===== src/rtl/uint32_kbd_if.sv =====
// ---------------------------------------------------------------------------
// uint32_kbd_if
// Signal bundle between the hex keypad scanner and its surroundings (key
// matrix, display, MCS-51 core).
//   rows    4  matrix row sense, active-high, asynchronous to the clock
//   clr     1  synchronous clear of the entry register
//   cols    4  one-hot column strobe, active-high
//   key     4  code of the last accepted key
//   key_stb 1  one-cycle pulse per accepted key
//   data   32  entry register, newest key in [3:0]
// slave  : the scanner side (drives cols/key/key_stb/data).
// master : the environment side (drives rows/clr).
// ---------------------------------------------------------------------------
interface uint32_kbd_if;
  logic [3:0]  rows;
  logic        clr;
  logic [3:0]  cols;
  logic [3:0]  key;
  logic        key_stb;
  logic [31:0] data;

  modport slave (
    input  rows, clr,
    output cols, key, key_stb, data
  );

  modport master (
    output rows, clr,
    input  cols, key, key_stb, data
  );
endinterface


===== src/rtl/uint32_kbd.sv =====
// ---------------------------------------------------------------------------
// uint32_kbd
// 4x4 hex keypad scanner. Strobes one column at a time, snapshots the rows at
// the end of each column dwell, debounces whole-matrix scans and turns each
// clean single-key press into a 4-bit code that is shifted into a 32-bit
// entry register.
// Parameters:
//   SCAN_DIV  clocks each column stays strobed (>= 4)
//   DEBOUNCE  identical complete scans needed to accept a new state (>= 1)
// Ports:
//   CLK   system clock, rising edge
//   nRST  asynchronous active-low reset
//   bus   uint32_kbd_if.slave (rows, clr in; cols, key, key_stb, data out)
// ---------------------------------------------------------------------------
module uint32_kbd #(
  parameter int SCAN_DIV = 1024,
  parameter int DEBOUNCE = 4
) (
  input logic          CLK,
  input logic          nRST,
  uint32_kbd_if.slave  bus
);

  localparam int DW = (SCAN_DIV > 1) ? $clog2(SCAN_DIV) : 1;
  localparam int SW = $clog2(DEBOUNCE + 1);
  localparam logic [DW-1:0] DWELL_LAST = DW'(SCAN_DIV - 1);
  localparam logic [SW-1:0] STABLE_MAX = SW'(DEBOUNCE);
  localparam logic [SW-1:0] STABLE_LD  = SW'(DEBOUNCE - 1);

  typedef enum logic [1:0] {
    RELEASED = 2'd0,
    PRESSED  = 2'd1,
    LOCKED   = 2'd2
  } state_t;

  // Scan timing. 'run' holds the strobe off for the reset cycle so that the
  // first edge after reset release shows column 0 for a full dwell.
  logic          run;
  logic [1:0]    col_idx;
  logic [DW-1:0] dwell;

  // Row synchronizer and scan bookkeeping.
  logic [3:0]    rows_s1, rows_s2;
  logic [15:0]   snap, prev;
  logic [SW-1:0] stable;
  state_t        state_q, state_d;

  logic [3:0]    key_q;
  logic          stb_q;
  logic [31:0]   data_q;

  // Combinational helpers.
  logic          dwell_end, scan_end, same, deb_load, accept;
  logic [15:0]   snap_new;
  logic [4:0]    ones;
  logic [3:0]    code;

  assign bus.cols    = run ? (4'b0001 << col_idx) : 4'b0000;
  assign bus.key     = key_q;
  assign bus.key_stb = stb_q;
  assign bus.data    = data_q;

  // NOTE: every combinational output gets a default before any branch;
  // a path that leaves a variable unassigned would infer a latch.
  always_comb begin
    dwell_end = run && (dwell == DWELL_LAST);
    scan_end  = dwell_end && (col_idx == 2'd3);
    snap_new  = snap;
    snap_new[{col_idx, 2'b00} +: 4] = rows_s2;
    same      = (snap_new == prev);
    deb_load  = scan_end && same && (stable >= STABLE_LD);
    // Population count and code of the highest set bit; the code is only
    // used when exactly one bit is set.
    ones = 5'd0;
    code = 4'd0;
    for (int i = 0; i < 16; i++) begin
      if (snap_new[i]) begin
        ones = ones + 5'd1;
        code = 4'(i);
      end
    end
  end

  // The FSM consumes the debounced state in the cycle it is loaded, so no
  // separate debounced register is kept.
  always_comb begin
    state_d = state_q;
    accept  = 1'b0;
    if (deb_load) begin
      case (state_q)
        RELEASED: begin
          if (ones == 5'd1) begin
            state_d = PRESSED;
            accept  = 1'b1;
          end else if (ones >= 5'd2) begin
            state_d = LOCKED;
          end
        end
        PRESSED: begin
          if (ones >= 5'd2)      state_d = LOCKED;
          else if (ones == 5'd0) state_d = RELEASED;
        end
        LOCKED: begin
          if (ones == 5'd0) state_d = RELEASED;
        end
        default: state_d = RELEASED;
      endcase
    end
  end

  // NOTE: sequential state uses non-blocking assignments so every flop
  // samples pre-edge values regardless of statement order.
  always_ff @(posedge CLK or negedge nRST) begin
    if (!nRST) begin
      run     <= 1'b0;
      col_idx <= 2'd0;
      dwell   <= '0;
    end else begin
      run <= 1'b1;
      if (run) begin
        if (dwell == DWELL_LAST) begin
          dwell   <= '0;
          col_idx <= col_idx + 2'd1;
        end else begin
          dwell <= dwell + DW'(1);
        end
      end
    end
  end

  // Two-flop synchronizer: rows come straight from the switch matrix.
  always_ff @(posedge CLK or negedge nRST) begin
    if (!nRST) begin
      rows_s1 <= 4'd0;
      rows_s2 <= 4'd0;
    end else begin
      rows_s1 <= bus.rows;
      rows_s2 <= rows_s1;
    end
  end

  always_ff @(posedge CLK or negedge nRST) begin
    if (!nRST) begin
      snap    <= 16'd0;
      prev    <= 16'd0;
      stable  <= '0;
      state_q <= RELEASED;
    end else begin
      state_q <= state_d;
      if (dwell_end) snap <= snap_new;
      if (scan_end) begin
        if (same) begin
          if (stable != STABLE_MAX) stable <= stable + SW'(1);
        end else begin
          stable <= '0;
          prev   <= snap_new;
        end
      end
    end
  end

  // Key outputs and entry register. A clear that coincides with an accepted
  // key leaves just that key in the register.
  always_ff @(posedge CLK or negedge nRST) begin
    if (!nRST) begin
      key_q  <= 4'd0;
      stb_q  <= 1'b0;
      data_q <= 32'd0;
    end else begin
      stb_q <= accept;
      if (accept) begin
        key_q  <= code;
        data_q <= bus.clr ? {28'd0, code} : {data_q[27:0], code};
      end else if (bus.clr) begin
        data_q <= 32'd0;
      end
    end
  end

endmodule


===== src/flat_wrapper.sv =====
// flat-port wrapper written by rule: the top's interface ports become plain ports
module uint32_kbd_flat 
#(
  parameter int SCAN_DIV = 1024,
  parameter int DEBOUNCE = 4
)
  (CLK, nRST, bus_rows, bus_clr, bus_cols, bus_key, bus_key_stb, bus_data);
  uint32_kbd_if bus_i ();
  input logic CLK;
  input logic nRST;
  input wire logic [$bits(bus_i.rows)-1:0] bus_rows;
  input wire logic [$bits(bus_i.clr)-1:0] bus_clr;
  output wire logic [$bits(bus_i.cols)-1:0] bus_cols;
  output wire logic [$bits(bus_i.key)-1:0] bus_key;
  output wire logic [$bits(bus_i.key_stb)-1:0] bus_key_stb;
  output wire logic [$bits(bus_i.data)-1:0] bus_data;
  assign bus_i.rows = bus_rows;
  assign bus_i.clr = bus_clr;
  assign bus_cols = bus_i.cols;
  assign bus_key = bus_i.key;
  assign bus_key_stb = bus_i.key_stb;
  assign bus_data = bus_i.data;
  uint32_kbd #(.SCAN_DIV(SCAN_DIV), .DEBOUNCE(DEBOUNCE)) u_core (.CLK(CLK), .nRST(nRST), .bus(bus_i));
endmodule

===== config.mk =====
export PLATFORM = ihp-sg13g2
export DESIGN_NAME = uint32_kbd_flat
export DESIGN_NICKNAME = d
export VERILOG_FILES = /design/src/rtl/uint32_kbd_if.sv /design/src/rtl/uint32_kbd.sv /design/src/flat_wrapper.sv
export SDC_FILE = /design/constraint.sdc
export NUM_CORES = 1
export LEC_CHECK = 0
export BUFFER_PORTS_ARGS = -buffer_cell sg13g2_buf_2
export CORE_MARGIN = 30
export CORE_UTILIZATION = 47
export DETAILED_ROUTE_END_ITERATION = 7
export PLACE_DENSITY = 0.68
export SLEW_MARGIN = 20
export SYNTH_ARGS = -nofsm -noshare
export SYNTH_HDL_FRONTEND = slang
export SYNTH_SLANG_ARGS = --single-unit

===== constraint.sdc =====
create_clock -name CLK -period 4 [get_ports CLK]
set_clock_uncertainty 0.1 [all_clocks]
set_input_delay 0.8 -clock CLK [delete_from_list [all_inputs] [get_ports CLK]]
set_output_delay 0.8 -clock CLK [all_outputs]
set_load 0.05 [all_outputs]

==> metrics.yaml, run 1 <==
floorplanning:
  core_area_sq_mm: 0.0188
  start_util: 0.480
  dieArea_sq_mm: 0.0394
  tap_cells: 0
  dieWidth_um: 199
  die_h_um: 199
  num_rows: 36
  pin_count: 48
setup_path:
  r2r_slack_ns: 0.89
  cp-start-kind: "register"
  path_common_cell: "buf_1"
  slowest_delay_ns: 0.39
  cp_max_fo: 8
  endpoint_kind: "register"
  path_class: "reg2reg"
  crit_chain: "buf_1 -> nand2b_2 -> mux2_1 -> xnor2_1 -> nor4_1 -> nand4_1 -> or4_1 -> nor4_2 -> buf_1 -> buf_1 -> buf_1 -> mux2_1"
  arrival_ns: 3.23
  slowest_stage: "nand4_1"
  critPathRequiredTime_ns: 4.12
logic_synthesis:
  synth-compound-area-share: 0.0555
  synth_cell_type_count: 34
  synth_area_leaders: "dfrbpq_1 52%, mux2_1 15%, xnor2_1 3.7%, xor2_1 3.7%, nor2b_1 3.6%"
  ys_seq_area_frac: 0.515
  syn_nets: 466
  avgSynthCellArea_sq_um: 19.7
  synth_comb_area_leader: "multiplexers"
  synth_warnings: 1
  synth-simple-area-share: 0.149
  syn_inst: 459
  synth-seq-cells: 95
  yosys.area.top_type: "dfrbpq_1"
  syn-cell-area_sq_mm: 0.00903
  synthXorXnorAreaFrac: 0.0740
  ys.flop_type: "dfrbpq_1"
  synth_top_area_share: 0.515
  synthMuxAreaShare: 0.153
hold_path:
  hold_path.class: "reg2reg"
routing:
  drt-initial-drc-count: 127
  wl_per_cell_um: 27.8
  vias_per_cell: 6.37
  num_vias: 3381
  dr.pass1.iters: 4
  routed_wl_um: 14800
  ant_nets: 0
  remaining_drc_errors: 0
sta:
  rsz0062_at_grt: "false"
  min_period_over_period: 0.778
  fmax_ghz: 0.322
  setup_viol: 0
  worst_slew_pin_slew_ns: 0.364
  relSlewSlack: 0.855
  final_max_slew_viol_count: 0
  min_period_ns: 3.11
  drv_fanout: 1
  setup_tns_ns: 0
  hold_viol: 0
grt:
  grt_usage: 0.0513
  grt_pass1_wl_um: 23100
  antenna_found_initial: 0
  grt_pass1_vias: 3543
  grt_max_degree: 17
  use_metal4: 0
  top_usage_layer: "Metal2"
  globalRoute.totalOverflow: 0
  metal3_usage: 0.0889
  gr-usage-metal2: 0.119
run_status:
  failed_checks: "fanout limit"
  status: "complete, but fails checks"
cells_and_area:
  syn2layout_area_growth_pct: 7.60
  final_core_util: 0.516
  antenna_cells: 0
  finalNetCount: 539
  drive_above_1_share: 0.136
clocking:
  cts_tree: "built"
  clk_pin_slew_worst_paths_ns: 0.04
  post-cts-setup-buffers: 0
  clockRootBuffer: "buf_4"
  cts.sinks: 95
  cts_buffer_depth: 2
  htreeDepth: 4
  cts.repair.resized: 0
  clock_latency_ns: 0.34
  hold_buffers: 0
  cts_buffers: 17
placed_design:
  gp_congestion: 0.508
  io_buffers: 47
  post-dp-hpwl_um: 11600
pwr:
  power.leakage_nw: 625
  vdd_ir_drop_max_mv: 1.71
  powerDensity_mw_per_mm2: 201
flow_run:
  maxCapViolCount: 0
-- layer usage --
layer   share of wire  routed length (um)  up-vias
Metal2           0.50                7370     1575
Metal3           0.48                7140       41
Metal4          0.018                 263        0
Metal5              0                   0        -
Metal1              -                   -     1765
-- final cells by class --
cell class | instances | area (sq um)
fill | 1025 | 9100
sequential | 95 | 4650
multi-input combinational | 322 | 3890
timing repair buffer | 87 | 719
clock buffer | 17 | 392
inverter | 8 | 43.5
tie | 1 | 7.26
clock inverter | 1 | 5.44
-- critical path: cells and delay by family (launching register included) --
kind | cells | cell delay, ns
mux | 2 | 0.44
xor+xnor | 1 | 0.12
buf+inv | 4 | 0.76
simple gates | 5 | 1.31
flops | 1 | 0.26
-- synth_stat cells, types with 2 or more instances --
library cell  number
nor2_1            16
nor4_1             5
nand2b_1          11
dfrbpq_1          95
xor2_1            23
inv_1              8
buf_1             11
mux2_1            75
or2_1             15
nand2_1           27
a21oi_1           14
a22oi_1            2
nand3_1            6
nand4_1            2
o21ai_1           33
buf_4              9
buf_2              6
nor3_1             6
xnor2_1           23
nor2b_1           36
and2_1             8
a21o_1             3
nand3b_1           4
nor4_2             2
buf_8              7
or3_1              3
and3_2             2
-- path summary, 6_finish.rpt --
check / endpoint / cells after the start / start
setup / recovery: u_core.bus.data[26] / 12 / u_core.col_idx[0]
hold / removal: u_core.rows_s2[1] / 0 / u_core.rows_s1[1]
setup reg to reg: u_core.bus.data[26] / 12 / u_core.col_idx[0]
hold reg to reg: u_core.rows_s2[1] / 0 / u_core.rows_s1[1]
max in group asynchronous: u_core.bus.data[23] / 5 / nRST
min in group asynchronous: u_core.dwell[3] / 1 / nRST
-- registers in the layout, indices dropped and copies added, names as in the netlist --
register	count
u_core.prev	16
u_core.bus.key_stb	1
u_core.snap	16
u_core.bus.data	32
u_core.run	1
u_core.rows_s1	4
u_core.rows_s2	4
u_core.col_idx	2
u_core.dwell	10
u_core.stable	3
u_core.bus.key	4
u_core.state_q	2
-- cells in the final DEF, fill, tap and decap left out --
master	instances
nand3_1	6
buf_1	39
nand2_1	27
or4_1	1
xor2_1	23
nand3b_1	4
mux2_2	1
a22oi_1	2
nor2b_1	36
and2_1	8
buf_2	48
a21oi_1	14
xnor2_1	23
o21ai_1	33
nor4_2	2
dfrbpq_1	95
buf_8	16
buf_4	1
tiehi	1
nor3_1	6
and4_1	1
nand4_1	2
nor2_1	16
mux2_1	75
or3_1	3
and3_2	2
a221oi_1	1
nor4_1	5
nand2b_2	1
or2_1	15
inv_1	9
a21o_1	3
nand2_2	1
nand2b_1	11
-- cell families after synthesis --
family                    after synthesis
other                                   1
xor gates and xnor gates               46
DFF                                    95
and+or+nand+nor                       147
buffers and inverters                  41
muxes                                  76
AOI/OAI and AO/OA                      53
-- through the flow --
step           power, mW  instances  hold slack (ns)  setup WS (ns)  area (sq um)
3_3_place_gp        1.44        513           0.0854          0.998          9320
3_5_place_dp        1.44        513           0.0845          0.863          9320
4_1_cts             1.97        531           0.0970          0.843          9710
5_1_grt             2.01        531           0.0989          0.631          9710
2_1_floorplan       1.41        459           0.0836           1.79          9030
6_report            1.96        531           0.0938          0.890          9710
-- power by group --
group	total [mW]	internal [mW]	switching [mW]
Combinational	0.0778	0.0353	0.0425
Clock	0.530	0.303	0.227
Sequential	1.35	1.33	0.0190
No activity file was read; power rests on OpenSTA's default activity.
==> run 2, diff against run 1 <==
--- a/config.mk
+++ b/config.mk
@@ -5,6 +5,7 @@
 export SDC_FILE = /design/constraint.sdc
 export NUM_CORES = 1
 export LEC_CHECK = 0
+export ABC_AREA = 1
 export BUFFER_PORTS_ARGS = -buffer_cell sg13g2_buf_2
 export CORE_MARGIN = 30
 export CORE_UTILIZATION = 47
==> constraint.sdc (replaced) <==
create_clock -name CLK -period 3.2 [get_ports CLK]
set_clock_uncertainty 0.1 [all_clocks]
set_input_delay 0.64 -clock CLK [delete_from_list [all_inputs] [get_ports CLK]]
set_output_delay 0.64 -clock CLK [all_outputs]
set_load 0.05 [all_outputs]
==> metrics.yaml, run 2 <==
run_status:
  status: "complete, but fails checks"
  failed_checks: "fanout limit"
floorplanning:
  pin_count: 48
  tap_cells: 0
  start_util: 0.479
  dieArea_sq_mm: 0.0393
  core_area_sq_mm: 0.0187
  dieWidth_um: 198
  num_rows: 36
  die_h_um: 198
pwr:
  sequentialPowerShare: 0.677
  powerDensity_mw_per_mm2: 243
  power_mw: 2.48
  power.leakage_nw: 585
  p_int_mw: 2.10
  switchingPower_mw: 0.380
  clkPwrFrac: 0.266
  swShare: 0.153
  vdd_ir_drop_max_mv: 3.13
  p_comb_frac: 0.057
routing:
  ant_nets: 0
  vias_per_cell: 5.98
  remaining_drc_errors: 0
  drt-initial-drc-count: 185
  dr.pass1.iters: 4
  routed_wl_um: 16500
  wl_per_cell_um: 23.4
  num_vias: 4216
setup_path:
  arrival_ns: 3.18
  slowest_stage: "dfrbpq_2"
  cp_max_fo: 7
  endpoint_kind: "register"
  critPathRequiredTime_ns: 3.32
  cp-start-kind: "register"
  reg2reg_depth: 31
  slowest_delay_ns: 0.21
  r2r_start: "u_core.col_idx[0]"
  path_class: "reg2reg"
  reg2reg_to: "u_core.bus.data[21]"
  path_common_cell: "nand3_1"
  r2r_slack_ns: 0.14
cells_and_area:
  syn2layout_area_growth_pct: 13.7
  n_fill_cell: 1064
  finalNetCount: 713
  drive_above_1_share: 0.162
  design_area_sq_mm: 0.0102
  antenna_cells: 0
  final_cells: 705
  final_cell_mix: "116 x nand2_1, 93 x dfrbpq_1, 83 x nand3_1"
  largest_reg_flops: 32
  final_common_cell: "nand2_1"
clocking:
  cts.sinks: 95
  cts_buffers: 17
  cts_tree: "built"
  htreeDepth: 4
  clk_pin_slew_worst_paths_ns: 0.03
  clockRootBuffer: "buf_4"
  clock_latency_ns: 0.33
  cts_buffer_depth: 2
sta:
  rsz0062_at_grt: "true"
  relSlewSlack: 0.858
  fmax_ghz: 0.326
  min_period_ns: 3.06
  setup_tns_ns: 0
  hold_viol: 0
  min_period_over_period: 0.958
  final_max_slew_viol_count: 0
  drv_fanout: 1
  worst_slew_pin_slew_ns: 0.355
  postLayoutSetupSlackWorst_ns: 0.135
  setup_viol: 0
placed_design:
  dp_cells: 659
  gp_congestion: 0.536
  placed_cell_area_sq_mm: 0.00945
  post-dp-hpwl_um: 12700
  io_buffers: 47
  dp_slack_ns: 0.0730
hold_path:
  hold_path.class: "reg2reg"
  whs_endpoint: "u_core.rows_s2[0]"
  min_from: "u_core.rows_s1[0]"
  min_path_cells: 0
logic_synthesis:
  ys.flop_type: "dfrbpq_1"
  synth-seq-cells: 95
  syn-cell-area_sq_mm: 0.00897
  syn_inst: 584
  synth_top_area_share: 0.519
  synth_warnings: 1
  synth-compound-area-share: 0.0775
  synth_area_leaders: "dfrbpq_1 52%, nand2_1 10%, nand3_1 8.4%, o21ai_1 4.6%, nor2b_1 3.2%"
  synth_common_cells: "127 x nand2_1, 95 x dfrbpq_1, 83 x nand3_1"
  synth-simple-area-share: 0.295
  synth_comb_area_leader: "simple AND/OR/NAND/NOR gates"
  synthXorXnorAreaFrac: 0.0356
  yosysMostFrequentCell: "nand2_1"
  avgSynthCellArea_sq_um: 15.4
  yosys.area.top_type: "dfrbpq_1"
  synth_cell_type_count: 30
  ys_seq_area_frac: 0.519
  synthMuxAreaShare: 0
  syn_nets: 591
grt:
  grt_max_degree: 17
  antenna_found_initial: 0
  grt_pass1_wl_um: 25500
  globalRoute.totalOverflow: 0
  grt_usage: 0.0556
  grt_pass1_vias: 4103
flow_run:
  maxCapViolCount: 0
==> run 2: changes by cell type after synthesis, moves of 15 or more <==
cell / change
nand2_1: +100
nand3_1: +77
mux2_1: -75
inv_1: +34
nor2_1: +18
xor2_1: -18
or2_1: -15
==> run 2: worst max-delay path by stage <==
stage,start,endpoint,slack (ns),cells past startpoint
2_1_floorplan,u_core.col_idx[0],u_core.bus.data[26],0.48,34
4_1_cts,u_core.col_idx[0],u_core.bus.data[29],0.05,30
3_5_place_dp,u_core.col_idx[0],u_core.bus.data[29],0.07,30
6_report,u_core.col_idx[0],u_core.bus.data[21],0.14,31
3_3_place_gp,u_core.col_idx[0],u_core.bus.data[26],0.20,32
5_1_grt,u_core.col_idx[0],u_core.bus.key[0],-0.11,28
==> run 2: what timing repair did <==
item | CTS | global route
gates resized for setup | 0 | 32
hold buffers | 0 | 0
setup buffers | 0 | 28
setup endpoints to repair | 0 | 36
hold endpoints to repair | 0 | 0
==> run 2: power by group through the flow <==
stage / clock network (mW) / logic, mW / registers (mW)
4_1_cts: 0.673 / 0.122 / 1.68
3_5_place_dp: 0 / 0.120 / 1.70
5_1_grt: 0.716 / 0.154 / 1.68
3_3_place_gp: 0 / 0.116 / 1.69
6_report: 0.659 / 0.140 / 1.68
2_1_floorplan: 0 / 0.0881 / 1.69
==> run 2: cells by family after synthesis <==
family,count (synthesis)
AO/OA/AOI/OAI,74
XOR/XNOR,22
buffers and inverters,76
flip-flops,95
other,1
AND/OR/NAND/NOR,316
==> run 2: final cells by class <==
cell class	count	area (sq um)	share of cell area
Tie cell	1	7.26	0.000712
Timing Repair Buffer	134	1180	0.116
Clock buffer	17	392	0.0384
Multi-Input combinational cell	412	3700	0.363
Sequential cell	95	4660	0.457
Inverter	45	254	0.0249
Clock inverter	1	5.44	0.000534
==> run 2: stage by stage <==
stage                     hold slack, ns  utilization
after global placement            0.0839        0.504
after CTS                         0.0961        0.525
final                             0.0954        0.544
after global routing              0.0970        0.544
after floorplan                   0.0836            -
after detailed placement          0.0874        0.504
==> run 2: routing by layer <==
| metal | vias up | track usage | wire length [um] |
|---|---|---|---|
| Metal1 | 2226 | - | - |
| Metal2 | 1899 | 0.137 | 8720 |
| Metal3 | 89 | 0.0900 | 7350 |
| Metal4 | 2 | 0 | 461 |
| Metal5 | - | 0 | 7 |
==> run 2: critical path: cells and delay by family (launching register included) <==
kind / cells / cell delay, ns
AND/OR/NAND/NOR: 26 / 2.18
flip-flops: 1 / 0.21
AO/OA/AOI/OAI: 1 / 0.09
buffers and inverters: 4 / 0.38
==> run 3, diff against run 2 <==
--- a/config.mk
+++ b/config.mk
@@ -7,10 +7,12 @@
 export LEC_CHECK = 0
 export ABC_AREA = 1
 export BUFFER_PORTS_ARGS = -buffer_cell sg13g2_buf_2
+export CELL_PAD_IN_SITES_DETAIL_PLACEMENT = 1
+export CELL_PAD_IN_SITES_GLOBAL_PLACEMENT = 1
 export CORE_MARGIN = 30
 export CORE_UTILIZATION = 47
 export DETAILED_ROUTE_END_ITERATION = 7
-export PLACE_DENSITY = 0.68
+export PLACE_DENSITY = 0.83
 export SLEW_MARGIN = 20
 export SYNTH_ARGS = -nofsm -noshare
 export SYNTH_HDL_FRONTEND = slang
==> metrics.yaml, run 3 (synthesized netlist as in run 2, its figures left out) <==
routing:
  num_vias: 4615
  ant_nets: 0
  dr.pass1.iters: 4
  drt-initial-drc-count: 293
  routed_wl_um: 21200
  wl_per_cell_um: 29.0
  vias_per_cell: 6.30
  remaining_drc_errors: 0
grt:
  grt_pass1_wl_um: 29800
  globalRoute.totalOverflow: 0
  antenna_found_initial: 0
  grt_usage: 0.0649
  grt_max_degree: 17
  grt_pass1_vias: 4496
cells_and_area:
  drive_above_1_share: 0.166
  antenna_cells: 0
  final_common_cell: "nand2_1"
  final_cells: 733
  largest_reg_flops: 32
  final_cell_mix: "114 x nand2_1, 98 x buf_1, 94 x dfrbpq_1"
  n_fill_cell: 1305
  finalNetCount: 741
  multi_input_area_sq_mm: 0.00372
  design_area_sq_mm: 0.0105
  final_core_util: 0.561
  syn2layout_area_growth_pct: 17.2
  seq_area_sq_mm: 0.00466
pwr:
  p_int_mw: 2.10
  switchingPower_mw: 0.407
  sequentialPowerShare: 0.669
  powerDensity_mw_per_mm2: 239
  swShare: 0.162
  p_comb_frac: 0.060
  vdd_ir_drop_max_mv: 2.07
  clkPwrFrac: 0.272
  power.leakage_nw: 492
sta:
  postLayoutSetupSlackWorst_ns: -0.136
  drv_fanout: 1
  hold_viol: 0
  min_period_ns: 3.34
  fmax_ghz: 0.300
  worst_slew_pin_slew_ns: 0.359
  final_max_slew_viol_count: 0
  rsz0062_at_grt: "true"
  setup_viol: 36
  relSlewSlack: 0.857
  min_period_over_period: 1.04
  fin_hold_ws_ns: 0.0963
setup_path:
  slowest_delay_ns: 0.21
  path_class: "reg2reg"
  path_common_cell: "buf_1"
  timing.critical_path.to: "u_core.bus.data[5]"
  endpoint_kind: "register"
  critPathLaunch: "u_core.col_idx[1]"
  r2r_start: "u_core.col_idx[1]"
  critPathRequiredTime_ns: 3.32
  reg2reg_to: "u_core.bus.data[5]"
  cp-start-kind: "register"
  cp_max_fo: 6
  slowest_stage: "dfrbpq_2"
  arrival_ns: 3.45
  reg2reg_depth: 33
  r2r_slack_ns: -0.14
placed_design:
  post-dp-hpwl_um: 14700
  dp_cells: 667
  io_buffers: 47
  placed_cell_area_sq_mm: 0.00952
  dp_slack_ns: -0.0647
  gp_congestion: 0.546
floorplanning:
  dieArea_sq_mm: 0.0393
  core_area_sq_mm: 0.0187
  num_rows: 36
  pin_count: 48
  dieWidth_um: 198
  start_util: 0.479
  tap_cells: 0
  die_h_um: 198
flow_run:
  maxCapViolCount: 0
clocking:
  clock_latency_ns: 0.34
  cts_buffers: 17
  cts_tree: "built"
  cts.sinks: 95
  hold_buffers: 0
  clockRootBuffer: "buf_4"
  clk_pin_slew_worst_paths_ns: 0.04
  cts_buffer_depth: 2
  htreeDepth: 4
run_status:
  status: "complete, but fails checks"
  failed_checks: "fanout limit, setup timing"
hold_path:
  hold_path.class: "reg2reg"
## run 3: changes by cell type in the layout (fill, tap and decap cells not counted), moves of 2 or more
| cell | before | now |
|---|---|---|
| buf_1 | 74 | 98 |
| buf_2 | 50 | 52 |
| buf_4 | 6 | 3 |
| buf_8 | 21 | 25 |
| nand2_1 | 116 | 114 |
| nand2_2 | 24 | 26 |
## run 3: critical path, delay by kind of cell (launching register included)
family / cells / cell delay (ns)
DFF: 1 / 0.21
and+or+nand+nor: 19 / 1.76
AOI/OAI and AO/OA: 1 / 0.13
buffers and inverters: 13 / 1.01
## run 3: final cells by class
class / instances / share of cell area
inverter: 45 / 0.0247
clock inverter: 1 / 0.000518
multi-input combinational: 412 / 0.354
clock buffer: 17 / 0.0373
timing repair buffer: 162 / 0.140
tie: 1 / 0.000691
sequential: 95 / 0.443
## run 3: how the worst min path moves through the flow
stage                            from                 to  depth (start not counted)
finish              u_core.rows_s1[2]  u_core.rows_s2[2]                          0
global route        u_core.rows_s1[3]  u_core.rows_s2[3]                          0
CTS                 u_core.rows_s1[1]  u_core.rows_s2[1]                          0
detailed placement  u_core.rows_s1[1]  u_core.rows_s2[1]                          0
global placement    u_core.rows_s1[1]  u_core.rows_s2[1]                          0
floorplan           u_core.rows_s1[0]  u_core.rows_s2[0]                          0
## run 3: power groups by stage
stage / registers [mW] / logic, mW / clock network (mW)
2_1_floorplan: 1.69 / 0.0881 / 0
3_3_place_gp: 1.69 / 0.119 / 0
3_5_place_dp: 1.69 / 0.129 / 0
4_1_cts: 1.68 / 0.128 / 0.691
5_1_grt: 1.68 / 0.164 / 0.733
6_report: 1.68 / 0.150 / 0.682
## run 3: metrics by stage
stage	power (mW)	setup TNS, ns
after global routing	2.58	-12.92
after detailed placement	1.82	-1.09
final	2.51	-1.86
after global placement	1.81	0
after CTS	2.50	0
after floorplan	1.78	0
## run 3: timing repair
action	in CTS	in global routing
cloned	0	0
setup buffers	3	46
pin swaps	5	45
setup endpoints to repair	34	39
endpoints found under the hold margin	0	0
resized for setup	3	42
## run 3: routing by layer
metal   part of all wire  vias to the layer above  global-route usage  wire (um)
Metal5                 0                        -                   0          0
Metal4             0.040                        0            0.000791        859
Metal3              0.40                      127              0.0976       8380
Metal2              0.56                     2209               0.169      12000
Metal1                 -                     2279                   -          -
